Note: the PDK is modified. The flow below ran on IHP SG13G2 with a modified .lib file, in which the cells' delays, pin capacitances and power were randomly rescaled. The results are therefore not those of the original IHP SG13G2. The other PDK files (.lef, .gds, wire RC) are unchanged.

`src/rtl/alu_seq_pkg.sv`:
```
// Shared definitions for the ALU sequencer: opcode codes, FSM state type,
// and helpers for opcode legality and per-op latency.
package alu_seq_pkg;

  localparam logic [3:0] OP_PASSB = 4'h0;
  localparam logic [3:0] OP_ADD   = 4'h1;
  localparam logic [3:0] OP_RSVD  = 4'h2;
  localparam logic [3:0] OP_MUL   = 4'h3;
  localparam logic [3:0] OP_DIV   = 4'h4;
  localparam logic [3:0] OP_SUB   = 4'h5;
  localparam logic [3:0] OP_AND   = 4'h6;
  localparam logic [3:0] OP_OR    = 4'h7;
  localparam logic [3:0] OP_XOR   = 4'h8;
  localparam logic [3:0] OP_SHL   = 4'h9;
  localparam logic [3:0] OP_SHR   = 4'hA;
  localparam logic [3:0] OP_SRA   = 4'hB;

  typedef enum logic [1:0] {
    IDLE = 2'd0,
    EXEC = 2'd1,
    RESP = 2'd2
  } state_t;

  // Legal codes are 0000, 0001 and 0011..1011; 0010 and 1100..1111 are not.
  function automatic logic op_legal(input logic [3:0] op);
    return (op != OP_RSVD) && (op <= OP_SRA);
  endfunction

  // Number of cycles the ALU inputs are held for a given op.
  function automatic logic [3:0] op_lat(input logic [3:0] op,
                                        input int        mul_lat,
                                        input int        div_lat,
                                        input int        base_lat);
    logic [3:0] lat;
    case (op)
      OP_MUL:  lat = 4'(mul_lat);
      OP_DIV:  lat = 4'(div_lat);
      default: lat = 4'(base_lat);
    endcase
    return lat;
  endfunction

endpackage

```
`src/rtl/alu_sequencer_arb.sv`:
```
// Two-way round-robin grant. The pointer names the requester that wins a
// tie; it moves to the requester that was not served when advance_i fires.
module alu_rr_arb2 (
  input  logic clk,
  input  logic rst_n,
  input  logic valid0_i,
  input  logic valid1_i,
  input  logic advance_i,
  input  logic served_i,
  output logic gnt0_o,
  output logic gnt1_o
);

  logic ptr_q;
  logic ptr_d;

  // Next pointer: after a completed op, favour the other requester.
  always_comb begin
    ptr_d = ptr_q;
    if (advance_i) begin
      ptr_d = ~served_i;
    end
  end

  // Pointer register, reset to favour requester 0.
  always_ff @(posedge clk or negedge rst_n) begin
    if (!rst_n) begin
      ptr_q <= 1'b0;
    end else begin
      ptr_q <= ptr_d;
    end
  end

  assign gnt0_o = valid0_i & (~valid1_i | ~ptr_q);
  assign gnt1_o = valid1_i & (~valid0_i |  ptr_q);

endmodule

```
`src/rtl/alu_sequencer.sv`:
```
// Shares one external 32-bit ALU between two requesters with round-robin
// arbitration, holds ALU inputs for the op latency, and returns the result
// on a tagged response channel.
// Optional feature macro: ALU_FLAGS_EN adds a {N, Z, C} flags output.
//
// Handshakes: a transfer happens on a rising edge where valid and ready are
// both high. reqN_ready is combinational and never depends on reqN_op/a/b.
// rsp_valid, once high, stays high with rsp_* unchanged until rsp_ready.
module alu_sequencer
  import alu_seq_pkg::*;
#(
  parameter int MUL_LAT  = 3,
  parameter int DIV_LAT  = 8,
  parameter int BASE_LAT = 1
) (
  input  logic        clk,
  input  logic        rst_n,
  input  logic        req0_valid,
  output logic        req0_ready,
  input  logic [3:0]  req0_op,
  input  logic [31:0] req0_a,
  input  logic [31:0] req0_b,
  input  logic        req1_valid,
  output logic        req1_ready,
  input  logic [3:0]  req1_op,
  input  logic [31:0] req1_a,
  input  logic [31:0] req1_b,
  output logic [3:0]  alu_s,
  output logic [31:0] alu_a,
  output logic [31:0] alu_b,
  input  logic [31:0] alu_y,
  input  logic        alu_carry,
  output logic        rsp_valid,
  input  logic        rsp_ready,
  output logic        rsp_id,
  output logic [31:0] rsp_data,
  output logic        rsp_carry,
  output logic        rsp_err,
  output state_t      dbg_state_o
`ifdef ALU_FLAGS_EN
  ,
  output logic [2:0]  flags
`endif
);

  state_t      state_q;
  logic [3:0]  cnt_q;
  logic [3:0]  alu_s_q;
  logic [31:0] alu_a_q;
  logic [31:0] alu_b_q;
  logic        rsp_valid_q;
  logic        rsp_id_q;
  logic [31:0] rsp_data_q;
  logic        rsp_carry_q;
  logic        rsp_err_q;
`ifdef ALU_FLAGS_EN
  logic [2:0]  flags_q;
`endif

  logic        gnt0;
  logic        gnt1;
  logic        accept;
  logic        rsp_hs;
  logic        sel_id;
  logic [3:0]  sel_op;
  logic [31:0] sel_a;
  logic [31:0] sel_b;
  logic        sel_err;

  alu_rr_arb2 u_arb (
    .clk       (clk),
    .rst_n     (rst_n),
    .valid0_i  (req0_valid),
    .valid1_i  (req1_valid),
    .advance_i (rsp_hs),
    .served_i  (rsp_id_q),
    .gnt0_o    (gnt0),
    .gnt1_o    (gnt1)
  );

  // Grants already imply valid, so either ready means a handshake.
  assign req0_ready = (state_q == IDLE) && gnt0;
  assign req1_ready = (state_q == IDLE) && gnt1;
  assign accept     = req0_ready || req1_ready;
  assign rsp_hs     = (state_q == RESP) && rsp_ready;

  assign sel_id  = gnt1;
  assign sel_op  = gnt1 ? req1_op : req0_op;
  assign sel_a   = gnt1 ? req1_a  : req0_a;
  assign sel_b   = gnt1 ? req1_b  : req0_b;
  assign sel_err = !op_legal(sel_op) || ((sel_op == OP_DIV) && (sel_b == 32'h0));

  // Sequencer FSM: accept one op, hold the ALU inputs for its latency,
  // then present the captured result until it is consumed.
  always_ff @(posedge clk or negedge rst_n) begin
    if (!rst_n) begin
      state_q     <= IDLE;
      cnt_q       <= 4'h0;
      alu_s_q     <= 4'h0;
      alu_a_q     <= 32'h0;
      alu_b_q     <= 32'h0;
      rsp_valid_q <= 1'b0;
      rsp_id_q    <= 1'b0;
      rsp_data_q  <= 32'h0;
      rsp_carry_q <= 1'b0;
      rsp_err_q   <= 1'b0;
`ifdef ALU_FLAGS_EN
      flags_q     <= 3'b000;
`endif
    end else begin
      case (state_q)
        IDLE: begin
          if (accept) begin
            rsp_id_q <= sel_id;
            if (sel_err) begin
              // Errors skip the ALU entirely.
              state_q     <= RESP;
              rsp_valid_q <= 1'b1;
              rsp_err_q   <= 1'b1;
              rsp_data_q  <= 32'h0;
              rsp_carry_q <= 1'b0;
            end else begin
              state_q <= EXEC;
              cnt_q   <= op_lat(sel_op, MUL_LAT, DIV_LAT, BASE_LAT) - 4'd1;
              alu_s_q <= sel_op;
              alu_a_q <= sel_a;
              alu_b_q <= sel_b;
            end
          end
        end
        EXEC: begin
          if (cnt_q == 4'h0) begin
            state_q     <= RESP;
            rsp_valid_q <= 1'b1;
            rsp_err_q   <= 1'b0;
            rsp_data_q  <= alu_y;
            rsp_carry_q <= alu_carry;
            alu_s_q     <= 4'h0;
            alu_a_q     <= 32'h0;
            alu_b_q     <= 32'h0;
`ifdef ALU_FLAGS_EN
            flags_q     <= {alu_y[31], (alu_y == 32'h0), alu_carry};
`endif
          end else begin
            cnt_q <= cnt_q - 4'd1;
          end
        end
        RESP: begin
          if (rsp_ready) begin
            state_q     <= IDLE;
            rsp_valid_q <= 1'b0;
          end
        end
        default: begin
          state_q <= IDLE;
        end
      endcase
    end
  end

  assign alu_s       = alu_s_q;
  assign alu_a       = alu_a_q;
  assign alu_b       = alu_b_q;
  assign rsp_valid   = rsp_valid_q;
  assign rsp_id      = rsp_id_q;
  assign rsp_data    = rsp_data_q;
  assign rsp_carry   = rsp_carry_q;
  assign rsp_err     = rsp_err_q;
  assign dbg_state_o = state_q;
`ifdef ALU_FLAGS_EN
  assign flags       = flags_q;
`endif

endmodule

```
`config.mk`:
```
export PLATFORM = ihp-sg13g2
export DESIGN_NAME = alu_sequencer
export DESIGN_NICKNAME = d
export VERILOG_FILES = /design/src/rtl/alu_seq_pkg.sv /design/src/rtl/alu_sequencer_arb.sv /design/src/rtl/alu_sequencer.sv
export SDC_FILE = /design/constraint.sdc
export NUM_CORES = 1
export LEC_CHECK = 0
export BUFFER_PORTS_ARGS = -buffer_cell sg13g2_buf_2
export CAP_MARGIN = 20
export CORE_ASPECT_RATIO = 1.25
export CORE_MARGIN = 20
export CORE_UTILIZATION = 53
export CTS_CLUSTER_SIZE = 7
export DETAILED_ROUTE_END_ITERATION = 10
export LIB_FILES = /design/modified/sg13g2_stdcell_typ_1p20V_25C.lib
export PLACE_DENSITY = 0.88
export SKIP_LAST_GASP = 1
export SYNTH_ARGS = -nofsm -noshare
export SYNTH_HDL_FRONTEND = slang
export SYNTH_SLANG_ARGS = --single-unit
```
`constraint.sdc`:
```
create_clock -name clk -period 4.4 [get_ports clk]
set_input_delay 0.22 -clock clk [delete_from_list [all_inputs] [get_ports clk]]
set_output_delay 0.22 -clock clk [all_outputs]
set_load 0.01 [all_outputs]
```
`ihp-sg13g2_excerpts/config.mk`:
```
# Some lines of ihp-sg13g2/config.mk
# A value set with ?= is a default, which the design's own settings replace.
export DONT_USE_CELLS += \
sg13g2_lgcp_1 \
sg13g2_sighold \
sg13g2_slgcp_1 \
sg13g2_dfrbp_2
export IO_PLACER_V ?= Metal2
export IO_PLACER_H ?= Metal3
export CORE_MARGIN ?= 17.5
export PLACE_DENSITY ?= 0.65
export MIN_ROUTING_LAYER    ?= Metal2
export MAX_ROUTING_LAYER    ?= Metal5
```
`ihp-sg13g2_excerpts/tech.lef`:
```
# Some lines of ihp-sg13g2/lef/sg13g2_tech.lef
LAYER Metal2
  TYPE ROUTING ;
  DIRECTION VERTICAL ;
  PITCH 0.48 ;
  WIDTH 0.20 ;
END Metal2
LAYER Metal3
  TYPE ROUTING ;
  DIRECTION HORIZONTAL ;
  PITCH 0.42 ;
  WIDTH 0.20 ;
END Metal3
LAYER Metal4
  TYPE ROUTING ;
  DIRECTION VERTICAL ;
  PITCH 0.48 ;
  WIDTH 0.20 ;
END Metal4
LAYER Metal5
  TYPE ROUTING ;
  DIRECTION HORIZONTAL ;
  PITCH 0.42 ;
  WIDTH 0.20 ;
END Metal5
# Some lines of ihp-sg13g2/lef/sg13g2_stdcell.lef
SITE CoreSite
  CLASS CORE ;
  SIZE 0.48 BY 3.78 ;
END CoreSite
```
`ihp-sg13g2_excerpts/setRC.tcl`:
```
# Some lines of ihp-sg13g2/setRC.tcl
# kohm/um and pF/um, for estimates until the routed wires are extracted.
set_layer_rc -layer Metal2 -resistance 2.53519E-03 -capacitance 1.69121E-04
set_layer_rc -layer Metal3 -resistance 1.54329E-03 -capacitance 1.82832E-04
set_layer_rc -layer Metal4 -resistance 6.31424E-04 -capacitance 1.66454E-04
set_layer_rc -layer Metal5 -resistance 6.84051E-04 -capacitance 8.57431E-05
set_wire_rc -signal -resistance 2.07259E-03 -capacitance 1.73072E-04
set_wire_rc -clock -resistance 2.48603E-03 -capacitance 1.44812E-04
```
`ihp-sg13g2_excerpts/modified/cells.lib`:
```
/* modified .lib (not the original values) */
/* Excerpt of the modified library that the flow read. Cells: for some kinds of gate, the type with
   the most total area after synthesis of the first run. It also covers part of the worst setup path
   after synthesis of the first run. Some of that path's arcs have their delay table, with only the
   index points near the path's slews and loads. Of an arc's conditions, only those that set its
   delay on the path are kept. Further tables are examples, with their first few index points only.
   Other cells, attributes and tables are omitted. */
/* /design/modified/sg13g2_stdcell_typ_1p20V_25C.lib (modified) */
library (sg13g2_stdcell_typ_1p20V_25C) {
  delay_model : table_lookup;
  capacitive_load_unit (1,pf);
  leakage_power_unit : "1pW";
  time_unit : "1ns";
  voltage_unit : "1V";
  input_threshold_pct_fall : 50;
  input_threshold_pct_rise : 50;
  nom_voltage : 1.2;
  output_threshold_pct_fall : 50;
  output_threshold_pct_rise : 50;
  slew_lower_threshold_pct_fall : 20;
  slew_lower_threshold_pct_rise : 20;
  slew_upper_threshold_pct_fall : 80;
  slew_upper_threshold_pct_rise : 80;
  power_lut_template (POWER_7x7ds1) {
    variable_1 : input_transition_time;
    variable_2 : total_output_net_capacitance;
  }
  lu_table_template (TIMING_DELAY_7x7ds1) {
    variable_1 : input_net_transition;
    variable_2 : total_output_net_capacitance;
  }
  power_lut_template (passive_POWER_7x1ds1) {
    variable_1 : input_transition_time;
  }
  cell (sg13g2_a21o_1) {
    area : 12.7008;
    cell_leakage_power : 68.0673;
    pin (X) {
      direction : "output";
      function : "((A1*A2)+B1)";
      internal_power () {
        related_pin : "B1";
        rise_power (POWER_7x7ds1) {
          index_1 ("0.0186, 0.0966, 0.174");
          index_2 ("0.001, 0.0234, 0.039");
          values ( \
            "0.00601838, 0.0064191, 0.00642048", \
            "0.00567553, 0.00601562, 0.00614475", \
            "0.00568235, 0.00590884, 0.00592379" \
          );
        }
      }
    }
    pin (A1) {
      direction : "input";
      capacitance : 0.00380461;
    }
    pin (A2) {
      direction : "input";
      capacitance : 0.00393028;
    }
    pin (B1) {
      direction : "input";
      capacitance : 0.00368428;
    }
  }
  cell (sg13g2_a221oi_1) {
    area : 14.5152;
    pin (Y) {
      direction : "output";
      function : "!((A1*A2)+(B1*B2)+C1)";
      timing () {
        related_pin : "B2";
        timing_sense : negative_unate;
        timing_type : combinational;
        when : "(A1 * !A2 * B1 * !C1)";
        cell_rise (TIMING_DELAY_7x7ds1) {
          index_1 ("0.174, 0.3294");
          index_2 ("0.001, 0.0234, 0.039");
          values ( \
            "0.266156, 0.615736, 0.848539", \
            "0.3212, 0.703021, 0.940096" \
          );
        }
      }
    }
    pin (A1) {
      direction : "input";
      capacitance : 0.00415317;
    }
    pin (A2) {
      direction : "input";
      capacitance : 0.00420346;
    }
    pin (B1) {
      direction : "input";
      capacitance : 0.00409434;
    }
    pin (B2) {
      direction : "input";
      capacitance : 0.00422883;
    }
    pin (C1) {
      direction : "input";
      capacitance : 0.00399826;
    }
  }
  cell (sg13g2_and2_1) {
    area : 9.072;
    cell_leakage_power : 79.8138;
    pin (X) {
      direction : "output";
      function : "(A*B)";
      timing () {
        related_pin : "B";
        timing_sense : positive_unate;
        timing_type : combinational;
        cell_rise (TIMING_DELAY_7x7ds1) {
          index_1 ("0.0966, 0.174");
          index_2 ("0.001, 0.0234");
          values ( \
            "0.161833, 0.272548", \
            "0.195347, 0.307967" \
          );
        }
      }
    }
    pin (A) {
      direction : "input";
      capacitance : 0.00261884;
    }
    pin (B) {
      direction : "input";
      capacitance : 0.0026122;
    }
  }
  cell (sg13g2_buf_4) {
    area : 14.5152;
    pin (X) {
      direction : "output";
      function : "A";
      timing () {
        related_pin : "A";
        timing_sense : positive_unate;
        timing_type : combinational;
        cell_rise (TIMING_DELAY_7x7ds1) {
          index_1 ("0.0186, 0.0966");
          index_2 ("0.001, 0.0936");
          values ( \
            "0.0970819, 0.200667", \
            "0.15421, 0.259415" \
          );
        }
      }
    }
    pin (A) {
      direction : "input";
      capacitance : 0.00503492;
    }
  }
  cell (sg13g2_buf_8) {
    area : 23.5872;
    cell_leakage_power : 561.079;
    pin (X) {
      direction : "output";
      function : "A";
    }
    pin (A) {
      direction : "input";
      capacitance : 0.0116495;
    }
  }
  cell (sg13g2_dfrbpq_1) {
    area : 48.9888;
    cell_leakage_power : 367.572;
    pin (Q) {
      direction : "output";
      function : "IQ";
      timing () {
        related_pin : "CLK";
        timing_sense : non_unate;
        timing_type : rising_edge;
        cell_rise (TIMING_DELAY_7x7ds1) {
          index_1 ("0.0186, 0.0966");
          index_2 ("0.001, 0.0234");
          values ( \
            "0.2204, 0.312394", \
            "0.273375, 0.36618" \
          );
        }
      }
    }
    pin (CLK) {
      direction : "input";
      capacitance : 0.00396064;
      internal_power () {
        rise_power (passive_POWER_7x1ds1) {
          index_1 ("0.0186, 0.0966");
          values ( \
            "0.00894791, 0.00863501" \
          );
        }
      }
    }
    pin (D) {
      direction : "input";
      capacitance : 0.00203006;
    }
    pin (RESET_B) {
      direction : "input";
      capacitance : 0.00727392;
    }
    ff (IQ,IQN) {
      clear : "RESET_B'";
      clocked_on : "CLK";
      next_state : "D";
    }
  }
  cell (sg13g2_inv_1) {
    area : 5.4432;
    cell_leakage_power : 45.9923;
    pin (Y) {
      direction : "output";
      function : "!(A)";
      timing () {
        related_pin : "A";
        timing_sense : negative_unate;
        timing_type : combinational;
        cell_rise (TIMING_DELAY_7x7ds1) {
          index_1 ("0.0186, 0.0966");
          index_2 ("0.001, 0.0234, 0.039");
          values ( \
            "0.0285849, 0.118007, 0.17811", \
            "0.0553684, 0.177057, 0.239555" \
          );
        }
      }
    }
    pin (A) {
      direction : "input";
      capacitance : 0.0030395;
    }
  }
  cell (sg13g2_mux2_1) {
    area : 18.144;
    cell_leakage_power : 197.071;
    pin (X) {
      direction : "output";
      function : "(!S*A0)+(S*A1)";
      timing () {
        related_pin : "A0";
        timing_sense : positive_unate;
        timing_type : combinational;
        cell_rise (TIMING_DELAY_7x7ds1) {
          index_1 ("0.0186, 0.0966, 0.174");
          index_2 ("0.001, 0.0234, 0.039");
          values ( \
            "0.0902045, 0.170837, 0.221519", \
            "0.130753, 0.211765, 0.262558", \
            "0.158346, 0.240378, 0.291334" \
          );
        }
      }
    }
    pin (A0) {
      direction : "input";
      capacitance : 0.0030308;
    }
    pin (A1) {
      direction : "input";
      capacitance : 0.00314422;
    }
    pin (S) {
      direction : "input";
      capacitance : 0.00550484;
    }
  }
  cell (sg13g2_nand2_1) {
    area : 7.2576;
    cell_leakage_power : 47.9349;
    pin (Y) {
      direction : "output";
      function : "!(A*B)";
      internal_power () {
        related_pin : "B";
        rise_power (POWER_7x7ds1) {
          index_1 ("0.0186, 0.0966");
          index_2 ("0.001, 0.0234");
          values ( \
            "0.00270459, 0.00290915", \
            "0.00249308, 0.00272041" \
          );
        }
      }
    }
    pin (A) {
      direction : "input";
      capacitance : 0.00328996;
    }
    pin (B) {
      direction : "input";
      capacitance : 0.00339506;
    }
  }
  cell (sg13g2_nand3b_1) {
    area : 12.7008;
    pin (Y) {
      direction : "output";
      function : "!(!A_N*B*C)";
      timing () {
        related_pin : "A_N";
        timing_sense : positive_unate;
        timing_type : combinational;
        cell_rise (TIMING_DELAY_7x7ds1) {
          index_1 ("0.174, 0.3294, 0.6408");
          index_2 ("0.001, 0.0234");
          values ( \
            "0.201633, 0.32246", \
            "0.257243, 0.380959", \
            "0.332554, 0.465413" \
          );
        }
      }
    }
    pin (A_N) {
      direction : "input";
      capacitance : 0.00253372;
    }
    pin (B) {
      direction : "input";
      capacitance : 0.00338932;
    }
    pin (C) {
      direction : "input";
      capacitance : 0.00340842;
    }
  }
  cell (sg13g2_nand4_1) {
    area : 10.8864;
    pin (Y) {
      direction : "output";
      function : "!(A*B*C*D)";
      timing () {
        related_pin : "B";
        timing_sense : negative_unate;
        timing_type : combinational;
        cell_fall (TIMING_DELAY_7x7ds1) {
          index_1 ("0.0186, 0.0966");
          index_2 ("0.001, 0.0234");
          values ( \
            "0.131051, 0.458524", \
            "0.178672, 0.517454" \
          );
        }
      }
    }
    pin (A) {
      direction : "input";
      capacitance : 0.00327297;
    }
    pin (B) {
      direction : "input";
      capacitance : 0.00343179;
    }
    pin (C) {
      direction : "input";
      capacitance : 0.00345314;
    }
    pin (D) {
      direction : "input";
      capacitance : 0.00341925;
    }
  }
  cell (sg13g2_nor2_1) {
    area : 7.2576;
    pin (Y) {
      direction : "output";
      function : "!(A+B)";
      timing () {
        related_pin : "B";
        timing_sense : negative_unate;
        timing_type : combinational;
        cell_fall (TIMING_DELAY_7x7ds1) {
          index_1 ("0.0186, 0.0966");
          index_2 ("0.001, 0.0234");
          values ( \
            "0.0394897, 0.132733", \
            "0.0777537, 0.215606" \
          );
        }
      }
    }
    pin (A) {
      direction : "input";
      capacitance : 0.00310149;
    }
    pin (B) {
      direction : "input";
      capacitance : 0.00297744;
    }
  }
  cell (sg13g2_nor4_1) {
    area : 10.8864;
    cell_leakage_power : 73.8237;
    pin (Y) {
      direction : "output";
      function : "!(A+B+C+D)";
    }
    pin (A) {
      direction : "input";
      capacitance : 0.00304648;
    }
    pin (B) {
      direction : "input";
      capacitance : 0.00306306;
    }
    pin (C) {
      direction : "input";
      capacitance : 0.00303178;
    }
    pin (D) {
      direction : "input";
      capacitance : 0.00288924;
    }
  }
  cell (sg13g2_o21ai_1) {
    area : 9.072;
    cell_leakage_power : 86.1152;
    pin (Y) {
      direction : "output";
      function : "!((A1+A2)*B1)";
      timing () {
        related_pin : "A1";
        timing_sense : negative_unate;
        timing_type : combinational;
        cell_rise (TIMING_DELAY_7x7ds1) {
          index_1 ("0.0186, 0.0966");
          index_2 ("0.001, 0.0234, 0.039");
          values ( \
            "0.0761993, 0.254935, 0.377322", \
            "0.108697, 0.291876, 0.414586" \
          );
        }
      }
    }
    pin (A1) {
      direction : "input";
      capacitance : 0.00340527;
    }
    pin (A2) {
      direction : "input";
      capacitance : 0.00337401;
    }
    pin (B1) {
      direction : "input";
      capacitance : 0.00324173;
    }
  }
  cell (sg13g2_or4_1) {
    area : 14.5152;
    cell_leakage_power : 104.252;
    pin (X) {
      direction : "output";
      function : "(A+B+C+D)";
      timing () {
        related_pin : "A";
        timing_sense : positive_unate;
        timing_type : combinational;
        cell_rise (TIMING_DELAY_7x7ds1) {
          index_1 ("0.0186, 0.0966");
          index_2 ("0.001, 0.0234");
          values ( \
            "0.110106, 0.223621", \
            "0.180327, 0.293592" \
          );
        }
      }
    }
    pin (A) {
      direction : "input";
      capacitance : 0.00279488;
    }
    pin (B) {
      direction : "input";
      capacitance : 0.00269692;
    }
    pin (C) {
      direction : "input";
      capacitance : 0.00266154;
    }
    pin (D) {
      direction : "input";
      capacitance : 0.00257287;
    }
  }
  cell (sg13g2_xnor2_1) {
    area : 14.5152;
    cell_leakage_power : 101.279;
    pin (Y) {
      direction : "output";
      function : "!(A^B)";
      timing () {
        related_pin : "A";
        timing_sense : non_unate;
        timing_type : combinational;
        cell_rise (TIMING_DELAY_7x7ds1) {
          index_1 ("0.0186, 0.0966");
          index_2 ("0.001, 0.0234");
          values ( \
            "0.0761545, 0.260981", \
            "0.114713, 0.306016" \
          );
        }
      }
    }
    pin (A) {
      direction : "input";
      capacitance : 0.00719589;
    }
    pin (B) {
      direction : "input";
      capacitance : 0.00651304;
    }
  }
}
```
# results with the modified .lib
**The excerpt's cells in the synthesized netlist of the first run**

Cells by type:

| cell | number | area (um^2) |
|---|---|---|
| dfrbpq_1 | 111 | 5437.8 |
| a21o_1 | 103 | 1308.2 |
| nand2_1 | 137 | 994.3 |
| and2_1 | 41 | 372.0 |
| buf_8 | 12 | 283.0 |
| nor4_1 | 15 | 163.3 |
| nor2_1 | 13 | 94.3 |
| o21ai_1 | 9 | 81.6 |
| mux2_1 | 4 | 72.6 |
| nand4_1 | 6 | 65.3 |
| buf_4 | 4 | 58.1 |
| inv_1 | 10 | 54.4 |
| a221oi_1 | 2 | 29.0 |
| nand3b_1 | 2 | 25.4 |
| or4_1 | 1 | 14.5 |
| xnor2_1 | 1 | 14.5 |
| types not in the excerpt (17) | 124 | 1280.9 |
| all cells | 595 | 10349.3 |

**Slew, load and delay along the worst setup path after synthesis of the first run**

No wires, ideal clock.

- Kind: reg2reg
- Launch clock arrival: 0.0000 ns

Arcs:

| cell | arc | transitions | input slew (ns) | fanout | load capacitance (pF) | cell delay (ns) |
|---|---|---|---|---|---|---|
| dfrbpq_1 | CLK -> Q | rise -> rise | 0.0000 | 3 | 0.0092 | 0.2414 |
| nand2b_2 | A_N -> Y | rise -> rise | 0.0687 | 6 | 0.0243 | 0.2358 |
| and2_1 | B -> X | rise -> rise | 0.1238 | 1 | 0.0052 | 0.1947 |
| buf_4 | A -> X | rise -> rise | 0.0594 | 10 | 0.0346 | 0.1649 |
| nand4_1 | B -> Y | rise -> fall | 0.0716 | 1 | 0.0041 | 0.2104 |
| a221oi_1 | B2 -> Y | fall -> rise | 0.1875 | 4 | 0.0137 | 0.4711 |
| nand3b_1 | A_N -> Y | rise -> rise | 0.4159 | 1 | 0.0118 | 0.3393 |
| buf_8 | A -> X | rise -> rise | 0.1688 | 6 | 0.0828 | 0.2054 |
| buf_16 | A -> X | rise -> rise | 0.0808 | 10 | 0.0469 | 0.1304 |
| buf_8 | A -> X | rise -> rise | 0.0388 | 10 | 0.0387 | 0.1102 |
| nor2_1 | B -> Y | rise -> fall | 0.0458 | 1 | 0.0036 | 0.0654 |
| a21o_1 | B1 -> X | fall -> fall | 0.1005 | 1 | 0.0020 | 0.2143 |

- Arrival time: 2.5834 ns
- Required time: 4.2219 ns
- Setup slack: 1.6384 ns

# results with the modified .lib
==> summary.txt, run 1 <==
Setup path
  – Worst Path Max Fanout: 8
  – Critical path launch point type: flip-flop
  – Worst R2R Start: u_arb.ptr_q
  – CP startpoint: u_arb.ptr_q
  – Crit end category: flip-flop
  – Crit path kind: flip-flop to flip-flop
  – Req. time, crit path: 4.72 ns
  – WP data arrival: 4.14 ns

Synthesis
  – Mapped cell area: between 10000 and 15000 um2
  – Largest cells by area after synthesis: dfrbpq_1 (53%), a21o_1 (13%), nand2_1 (9.6%)
  – #FFs+latches synth: 111
  – Post-Synthesis Cells: 595
  – Synth cell count leaders: nand2_1 (137), dfrbpq_1 (111), a21o_1 (103)
  – Most numerous cell in the Yosys netlist: nand2_1
  – Register area share after synthesis: 52.5%
  – Ys flop type: dfrbpq_1
  – Yosys Warn Count: 1
  – Synth area leader: dfrbpq_1
  – Net Count, Synth: just under 800
  – Avg Inst Size Synth: 17.4 um2
  – Cell variety after synth: 33
  – Yosys top cell area share: between 50% and 60%

Floorplanning
  – Die W: between 150 and 200 um
  – Tap cell count: 0
  – CORE AREA: about 19000 um2
  – Die Span Y: 196 um
  – Starting Density: 54.8%
  – Full die area: 32400 um2
  – Num ports: roughly 280
  – Row Count: 40

Power and ir drop
  – Tot Pwr: 4480 uW
  – Maximum vdd drop: 8080 uV
  – Pwr/cell area: 330 nW/um2
  – Leakage power: 0.278 uW

Finish
  – Nets: 1108
  – Register Area: 5440 um2
  – Fraction of layout cells with a size suffix above 1: 32.7%
  – Layout area overhead: 31.3%
  – Footprint of the multi-input gates: 4180 um2
  – Final-layout fill cell count: 877
  – Final instance area: 13600 um2
  – Diodes inserted: 0

Drt
  – # DRC: 0
  – Antenna Nets Post-Route: 0
  – Avg WL per Cell: 29.8 um
  – DR iter-0 viols: roughly 290
  – DRT Wirelength: 27.8 mm
  – Vias/cell: approximately 5.8
  – Total number of vias: 5421
  – Pre-antenna DRT Iters: 4

CTS
  – Post-CTS Repair Setup Buffers: 0
  – CTS Buffer Depth: 2
  – Sink Count: 111
  – H-tree Lvls: 4
  – Post-CTS Resized: 0
  – Worst-path clk slew: about 0.050 ns
  – CTS root buf: buf_8
  – CTS tree: built
  – Clock Latency Late Sink: 0.50 ns
  – Total CTS buffers: 17

Global route
  – GRT Total Usage: around 11%
  – First-pass GRT wire length: 40.1 mm
  – GRT overflow: 0
  – Number of global-route vias before repair: 5563
  – Maximum number of pins on one net before global-route repair: 17
  – Initial antenna violation count: 0

Timing
  – Max-fanout violation count: 1
  – Final Cycle Share: 86.8%
  – Slew HR: 70.7%
  – RSZ-0062 raised after global routing: false
  – Tmin final: 3.82 ns
  – Fin Clk Skew: 0.00809 ns
  – Hold Fails Final Rpt: 0
  – Final setup fails: 0
  – F_max: roughly 260 MHz
  – Fin Hold WS: a little under 0.09 ns
  – Worst-Margin Slew: about 0.73 ns
  – Final WS setup: 0.582 ns
  – Setup TNS: 0 ns
  – Slew Limit Fails: 0

Hold path
  – Worst hold path class: input port to flip-flop
  – HP Start: alu_y[10]

Run status
  – Failing checks: max-fanout violations
  – Outcome: finished with violations

Flow run
  – Maximum Capacitance Violations: 0

Placed design
  – Pre-CTS setup slack: 0.631 ns
  – Detailed placement HPWL: 23.6 mm
  – DP Area: 12800 um2
  – GP Congestion: 0.630
  – # port buffers: 281
-- placed cells by master (no fill, tap or decap), types with 9 or more instances in the layout --
| master | count |
|---|---|
| buf_16 | 16 |
| nand2_1 | 137 |
| nor4_1 | 15 |
| o21ai_1 | 9 |
| buf_1 | 77 |
| and2_1 | 41 |
| dfrbpq_1 | 111 |
| inv_1 | 10 |
| a21o_1 | 103 |
| a21oi_1 | 78 |
| nor2_1 | 13 |
| buf_2 | 283 |
-- metrics by stage --
| stage | instances | utilization [%] |
|---|---|---|
| 5_1_grt | 933 | 72.0 |
| 6_report | 933 | 72.0 |
| 4_1_cts | 933 | 72.0 |
| 3_5_place_dp | 914 | 67.9 |
| 2_1_floorplan | 595 | - |
| 3_3_place_gp | 914 | 67.9 |
-- power by group --
group	switching, uW	total, uW	internal, uW
Combinational	743	1520	777
Clock	352	1210	855
Sequential	170	1750	1580
Total	1270	4480	3210
-- cell type report --
cell class | instances | share of cell area (%)
Clock buffer | 18 | 5.58
Inverter | 10 | 0.401
Multi-Input combinational cell | 433 | 30.8
Sequential cell | 111 | 40.0
Timing Repair Buffer | 361 | 23.2
-- path summary, 6_finish.rpt --
| path | endpoint | slack [ns] | cells past startpoint |
|---|---|---|---|
| max | alu_a[28] | 0.58 | 10 |
| min | rsp_data[10] | 0.09 | 3 |
| max reg2reg | alu_a[28] | 0.58 | 10 |
| min reg2reg | cnt_q[3] | 0.45 | 1 |
| max in group asynchronous | alu_b[0] | 3.01 | 4 |
| min in group asynchronous | alu_a[15] | 0.33 | 2 |
-- worst max-delay path, stage by stage, from the launching register on --
cell	delay [ns]
dfrbpq_1	0.28
nand2b_2	0.32
nand2_2	0.34
nand4_1	0.40
a221oi_1	0.60
nor2_2	0.25
o21ai_1	0.43
buf_2	0.35
buf_8	0.18
buf_1	0.23
a21o_1	0.28
-- routing by layer --
layer   vias up  GRT usage [%]  routed length [um]
Metal1     2807              -                   -
Metal2     2483           26.5               13500
Metal3      131           18.7               13500
Metal4        0              0                 838
Metal5        -              0                   0
-- cell families (layout without fill, tap and decap cells) --
kind of cell / count (synthesis) / in the layout / share of synthesized area, %
compound gates: 193 / 193 / 20.7
xor+xnor: 1 / 1 / 0.140
buf+inv: 51 / 389 / 7.08
flops: 111 / 111 / 52.5
mux: 4 / 4 / 0.701
simple gates: 235 / 235 / 18.9
-- registers in the layout, summed over array words and instances, names as in the netlist --
register and cells:
rsp_data 32, alu_a 32, u_arb.ptr_q 1, rsp_err 1
alu_b 32, dbg_state_o 2, rsp_carry 1, cnt_q 4
rsp_valid 1, alu_s 4, rsp_id 1
-- what timing repair did --
action	in CTS	in global routing
setup endpoints to repair	0	0
endpoints found under the hold margin	1	0
hold buffers	1	0
Power figures use the tool's default switching activity.
==> run 2, diff against run 1 <==
--- a/config.mk
+++ b/config.mk
@@ -7,7 +7,7 @@
 export LEC_CHECK = 0
 export BUFFER_PORTS_ARGS = -buffer_cell sg13g2_buf_2
 export CAP_MARGIN = 20
-export CORE_ASPECT_RATIO = 1.25
+export CORE_ASPECT_RATIO = 1.5
 export CORE_MARGIN = 20
 export CORE_UTILIZATION = 53
 export CTS_CLUSTER_SIZE = 7
# results with the modified .lib
==> summary.txt, run 2 (synthesized netlist as in run 1, its figures left out) <==
Run status
  – Outcome: finished with violations
  – Failing checks: max-fanout violations

Finish
  – Nets: 1105 (-0.27%)
  – Diodes inserted: 0 (unchanged)
  – Register Area: 5440 um2 (unchanged)
  – Most frequent cells in the layout: buf_2 (284), nand2_1 (137), dfrbpq_1 (111), a21o_1 (103), a21oi_1 (78)
  – Layout area overhead: 31.4% (about the same)
  – Final Util: 71.9% (-0.13 points)
  – Fraction of layout cells with a size suffix above 1: 33.1% (+0.43 points)
  – Final-layout fill cell count: 871 (-0.68%)
  – Commonest non-fill, non-tap cell in the layout: buf_2
  – Final Non-Filler Cells: 930 (-0.32%)
  – Footprint of the multi-input gates: 4180 um2 (unchanged)

Power and ir drop
  – Switch share: 28.1% (-0.19 points)
  – Clock network power share: 26.8% (-0.2 points)
  – Pwr/cell area: 332 nW/um2 (+0.72%)
  – Total internal power: 3250 uW (+1.1%)
  – Maximum vdd drop: 6590 uV (-18%)
  – Leakage power: 0.282 uW (+1.3%)
  – Sequential Power Share: 38.7% (-0.4 points)
  – NetSw: 1270 uW (+0.15%)
  – Combinational Power Share: 34.5% (+0.6 points)

CTS
  – Clock Latency Late Sink: 0.50 ns (about the same)
  – CTS root buf: buf_8
  – H-tree Lvls: 4 (unchanged)
  – Worst-path clk slew: 0.05 ns (about the same)
  – Post-CTS Resized: 0 (unchanged)
  – CTS tree: built
  – Sink Count: 111 (unchanged)
  – Total CTS buffers: 17 (unchanged)
  – CTS Buffer Depth: 2 (unchanged)
  – Post-CTS Repair Setup Buffers: 0 (unchanged)

Global route
  – Maximum number of pins on one net before global-route repair: 17 (unchanged)
  – First-pass GRT wire length: 40.9 mm (+2.2%)
  – GRT Total Usage: 11.4% (+0.24 points)
  – GRT busiest layer: Metal2
  – GR Layer Usage Metal4: 0.336% (+0.34 points)
  – Number of global-route vias before repair: 5559 (-0.072%)
  – Initial antenna violation count: 0 (unchanged)
  – Metal2 track demand over resource: 27.3% (+0.82 points)
  – GRT overflow: 0 (unchanged)
  – GRT Metal3 Usage: 18.8% (+0.12 points)

Drt
  – Antenna Nets Post-Route: 0 (unchanged)
  – Total number of vias: 5516 (+1.8%)
  – Avg WL per Cell: 29.8 um (about the same)
  – # DRC: 0 (unchanged)
  – DRT Wirelength: 27.7 mm (-0.23%)
  – Pre-antenna DRT Iters: 5 (+1)
  – DR iter-0 viols: 297 (+1.0%)
  – Vias/cell: 5.93 (+2.1%)

Placed design
  – # port buffers: 281 (unchanged)
  – Pre-CTS setup slack: 0.497 ns (-0.134 ns)
  – GP Congestion: 0.635 (+0.87%)
  – Detailed placement HPWL: 23.5 mm (-0.47%)
  – Cell total after placement: 911 (-0.33%)

Hold path
  – HP Start: alu_y[28]
  – Hold depth: 3 (unchanged)
  – WHS Endpoint: rsp_data[28]
  – Worst hold path class: input port to flip-flop

Timing
  – Final WS setup: 0.385 ns (-0.197 ns)
  – Slew Limit Fails: 0 (unchanged)
  – Hold Fails Final Rpt: 0 (unchanged)
  – Final setup fails: 0 (unchanged)
  – Fin Clk Skew: 0.00926 ns (+0.00118 ns)
  – F_max: 249 MHz (-4.9%)
  – Slew HR: 65.0% (-5.7 points)
  – RSZ-0062 raised after global routing: false
  – Max-fanout violation count: 1 (unchanged)
  – Tmin final: 4.02 ns (+0.197 ns)
  – Final Cycle Share: 91.3% (+4.5 points)
  – Worst-Margin Slew: 0.877 ns (+0.142 ns)
  – Setup TNS: 0 ns (unchanged)

Setup path
  – Worst Path Max Fanout: 8 (unchanged)
  – R2R Setup Slk: 0.38 ns (-0.20 ns)
  – WP data arrival: 4.34 ns (+0.20 ns)
  – Crit end category: flip-flop
  – CP top delay family: compound AO/OA/AOI/OAI gates
  – Worst path cell trace: nand2b_2 -> a21oi_1 -> nand4_1 -> a221oi_1 -> nor2_2 -> o21ai_1 -> buf_8 -> buf_1 -> a21o_1
  – Worst R2R Path Depth: 9 (-1)
  – Critical path launch point type: flip-flop
  – Worst R2R Start: u_arb.ptr_q
  – Crit-path max cell delay: 0.78 ns (+0.18 ns)
  – Worst Path Buf+Inv: 2 (-1)
  – Worst R2R End: alu_b[25]
  – Crit path kind: flip-flop to flip-flop
  – Req. time, crit path: 4.73 ns (about the same)
  – Slowest CP cell: o21ai_1

Floorplanning
  – Die W: 154 um (-6.6%)
  – Row Count: 44 (+10%)
  – Starting Density: 54.7% (-0.15 points)
  – Tap cell count: 0 (unchanged)
  – Full die area: 32500 um2 (+0.50%)
  – CORE AREA: 18900 um2 (+0.27%)
  – Num ports: 282 (unchanged)
  – Die Span Y: 211 um (+7.6%)

Flow run
  – Maximum Capacitance Violations: 0 (unchanged)
[run 2: routing by layer]
layer / routed length [um] / up-vias
Metal3: 13200 / 178
Metal5: 42 / -
Metal1: - / 2801
Metal4: 1250 / 6
Metal2: 13200 / 2531
[run 2: worst max-delay path by stage]
| stage | slack [ns] | end | startpoint | cells after the start |
|---|---|---|---|---|
| floorplan | 1.64 | alu_s[0] | u_arb.ptr_q | 11 |
| global placement | 0.61 | alu_a[8] | req1_b[24] | 10 |
| detailed placement | 0.50 | alu_a[5] | u_arb.ptr_q | 9 |
| CTS | 0.44 | alu_b[25] | u_arb.ptr_q | 9 |
| global route | 0.12 | alu_a[5] | u_arb.ptr_q | 9 |
| finish | 0.38 | alu_b[25] | u_arb.ptr_q | 9 |
[run 2: tightest hold or removal path, stage by stage]
cell and delay, ns:
buf_2 0.08, and2_1 0.11, a21o_1 0.13
[run 2: layout make-up]
cell class / count / share of cell area (%)
Multi-Input combinational cell: 433 / 30.7
Timing Repair Buffer: 358 / 23.3
Clock buffer: 18 / 5.58
Inverter: 10 / 0.400
Sequential cell: 111 / 40.0
[run 2: power by group through the flow]
stage	clock network [uW]	logic [uW]	registers [uW]
after detailed placement	0	1550	1770
after CTS	1220	1560	1750
after floorplan	0	944	1810
final	1210	1560	1750
after global placement	0	1520	1760
after global routing	1260	1680	1780
[run 2: timing repair]
item,CTS,global route
endpoints found under the hold margin,1,0
hold buffers,1,0
endpoints found under the setup margin,0,0
[run 2: metrics by stage]
step           total power, uW  hold slack [ns]  area (um2)
2_1_floorplan             2750            0.332       10300
3_3_place_gp              3280            0.413       12800
3_5_place_dp              3320            0.419       12800
4_1_cts                   4540           0.0591       13600
5_1_grt                   4730           0.0494       13600
6_report                  4520           0.0851       13600
==> run 3, diff against run 2 <==
==> constraint.sdc (replaced) <==
create_clock -name clk -period 5.2 [get_ports clk]
set_input_delay 0.26 -clock clk [delete_from_list [all_inputs] [get_ports clk]]
set_output_delay 0.26 -clock clk [all_outputs]
set_load 0.01 [all_outputs]
# results with the modified .lib
==> summary.txt, run 3 (synthesized netlist as in run 1, its figures left out) <==
Run status
  – Outcome: finished with violations
  – Failing checks: max-fanout violations

Power and ir drop
  – Pwr/cell area: 278 nW/um2 (-16%)
  – Leakage power: 0.281 uW (-0.31%)
  – Maximum vdd drop: 5440 uV (-17%)

Global route
  – First-pass GRT wire length: 40.5 mm (-1.1%)
  – Initial antenna violation count: 0 (unchanged)
  – GRT Total Usage: 11.3% (-0.10 points)
  – Number of global-route vias before repair: 5526 (-0.59%)
  – GRT overflow: 0 (unchanged)
  – Maximum number of pins on one net before global-route repair: 17 (unchanged)

Finish
  – Most frequent cells in the layout: buf_2 (284), nand2_1 (137), dfrbpq_1 (111), a21o_1 (103), a21oi_1 (78)
  – Commonest non-fill, non-tap cell in the layout: buf_2
  – Nets: 1102 (-0.27%)
  – Layout area overhead: 30.7%
  – Fraction of layout cells with a size suffix above 1: 32.9% (-0.22 points)
  – Diodes inserted: 0 (unchanged)
  – Final-layout fill cell count: 889 (+2.1%)
  – Final Util: 71.5% (-0.37 points)

Floorplanning
  – Die W: 154 um (unchanged)
  – Row Count: 44 (unchanged)
  – CORE AREA: 18900 um2 (unchanged)
  – Full die area: 32500 um2 (unchanged)
  – Die Span Y: 211 um (unchanged)
  – Starting Density: 54.7% (unchanged)
  – Tap cell count: 0 (unchanged)
  – Num ports: 282 (unchanged)

CTS
  – Worst-path clk slew: 0.05 ns (about the same)
  – H-tree Lvls: 4 (unchanged)
  – Post-CTS Resized: 0 (unchanged)
  – Clock Latency Late Sink: 0.50 ns (about the same)
  – CTS Buffer Depth: 2 (unchanged)
  – CTS tree: built
  – CTS root buf: buf_8
  – Sink Count: 111 (unchanged)
  – Total CTS buffers: 17 (unchanged)

Drt
  – Metal2 Routed Length: 13.3 mm (+0.23%)
  – DR iter-0 viols: 250 (-16%)
  – Total number of vias: 5483 (-0.60%)
  – Avg WL per Cell: 29.7 um (-0.42%)
  – Metal4 WL: 1.02 mm (-18%)
  – Antenna Nets Post-Route: 0 (unchanged)
  – Pre-antenna DRT Iters: 4 (-1)
  – Vias/cell: 5.91 (-0.28%)
  – Metal3 wire length: 13.3 mm (+0.22%)
  – # DRC: 0 (unchanged)
  – DRT Wirelength: 27.5 mm (-0.74%)

Timing
  – Tmin final: 4.11 ns (+0.0923 ns)
  – Final Cycle Share: 79.0% (-12 points)
  – F_max: 243 MHz (-2.2%)
  – RSZ-0062 raised after global routing: false
  – Slew HR: 66.3% (+1.3 points)
  – Fin Clk Skew: 0.0101 ns (+0.000870 ns)
  – Final WS setup: 1.09 ns (+0.708 ns)
  – Hold Fails Final Rpt: 0 (unchanged)
  – Setup TNS: 0 ns (unchanged)
  – Max-fanout violation count: 1 (unchanged)
  – Final setup fails: 0 (unchanged)
  – Worst-Margin Slew: 0.844 ns (-0.0324 ns)
  – Fin Hold WS: 0.0995 ns (+0.0144 ns)
  – Slew Limit Fails: 0 (unchanged)

Setup path
  – WP data arrival: 4.43 ns (+0.09 ns)
  – Worst path cell trace: nand2b_2 -> and2_1 -> buf_1 -> a21oi_1 -> a21oi_1 -> nand3b_1 -> buf_2 -> buf_1 -> buf_1 -> a21oi_1 -> a21o_1
  – Crit end category: flip-flop
  – Worst Path Max Fanout: 8 (unchanged)
  – Critical path launch point type: flip-flop
  – Crit-path max cell delay: 0.74 ns (-0.04 ns)
  – Crit path kind: flip-flop to flip-flop
  – Req. time, crit path: 5.53 ns (+0.80 ns)
  – Slowest CP cell: nand3b_1

Placed design
  – Detailed placement HPWL: 23.5 mm (about the same)
  – GP Congestion: 0.633 (-0.39%)
  – Pre-CTS setup slack: 1.21 ns (+0.713 ns)
  – # port buffers: 281 (unchanged)

Hold path
  – Worst hold path class: input port to async pin

Flow run
  – Maximum Capacitance Violations: 0 (unchanged)
==> run 3: worst max-delay path: cells and delay by family (launching register included) <==
kind            cells  cell delay (ns)
compound gates      4             1.02
buf+inv             4             1.26
flops               1             0.29
simple gates        3             1.36
==> run 3: worst paths after layout <==
check | from | endpoint | slack, ns | depth (start not counted)
max reg2reg | u_arb.ptr_q | alu_a[6] | 1.09 | 11
min reg2reg | rsp_id | u_arb.ptr_q | 0.43 | 1
max in group asynchronous | rst_n | alu_b[3] | 3.60 | 5
min in group clk | alu_y[10] | rsp_data[10] | 0.13 | 3
max | u_arb.ptr_q | alu_a[6] | 1.09 | 11
min | rst_n | alu_a[19] | 0.1 | 1
==> run 3: area by class of cell <==
| cell class | instances | area [um2] | area share [%] |
|---|---|---|---|
| repair buffers | 355 | 3100 | 22.9 |
| clock buffers | 18 | 758 | 5.61 |
| inverters | 10 | 54.4 | 0.402 |
| multi-input cells | 433 | 4180 | 30.9 |
| flip-flops and latches | 111 | 5440 | 40.2 |
==> run 3: repair_timing <==
| item | 4_1_cts | 5_1_grt |
|---|---|---|
| hold buffers | 1 | 0 |
| setup buffers | 0 | 0 |
| hold endpoints to repair | 1 | 0 |
==> run 3: per-layer routing <==
| layer | vias up | track usage [%] | share of wire [%] |
|---|---|---|---|
| Metal1 | 2789 | - | - |
| Metal2 | 2524 | 27.5 | 48 |
| Metal3 | 166 | 18.5 | 48 |
| Metal4 | 4 | 0.140 | 3.7 |
| Metal5 | - | 0 | 0.029 |
==> run 3: stage by stage <==
step / power, uW / std cells / area [um2]
CTS: 3780 / 927 / 13500
global placement: 2720 / 908 / 12800
finish: 3760 / 927 / 13500
global route: 3930 / 927 / 13500
detailed placement: 2750 / 908 / 12800
floorplan: 2330 / 595 / 10300
==> run 3: power breakdown <==
| part | total [uW] | internal [uW] | switching, uW |
|---|---|---|---|
| clock network | 1030 | 723 | 305 |
| registers | 1480 | 1340 | 140 |
| logic | 1250 | 639 | 614 |
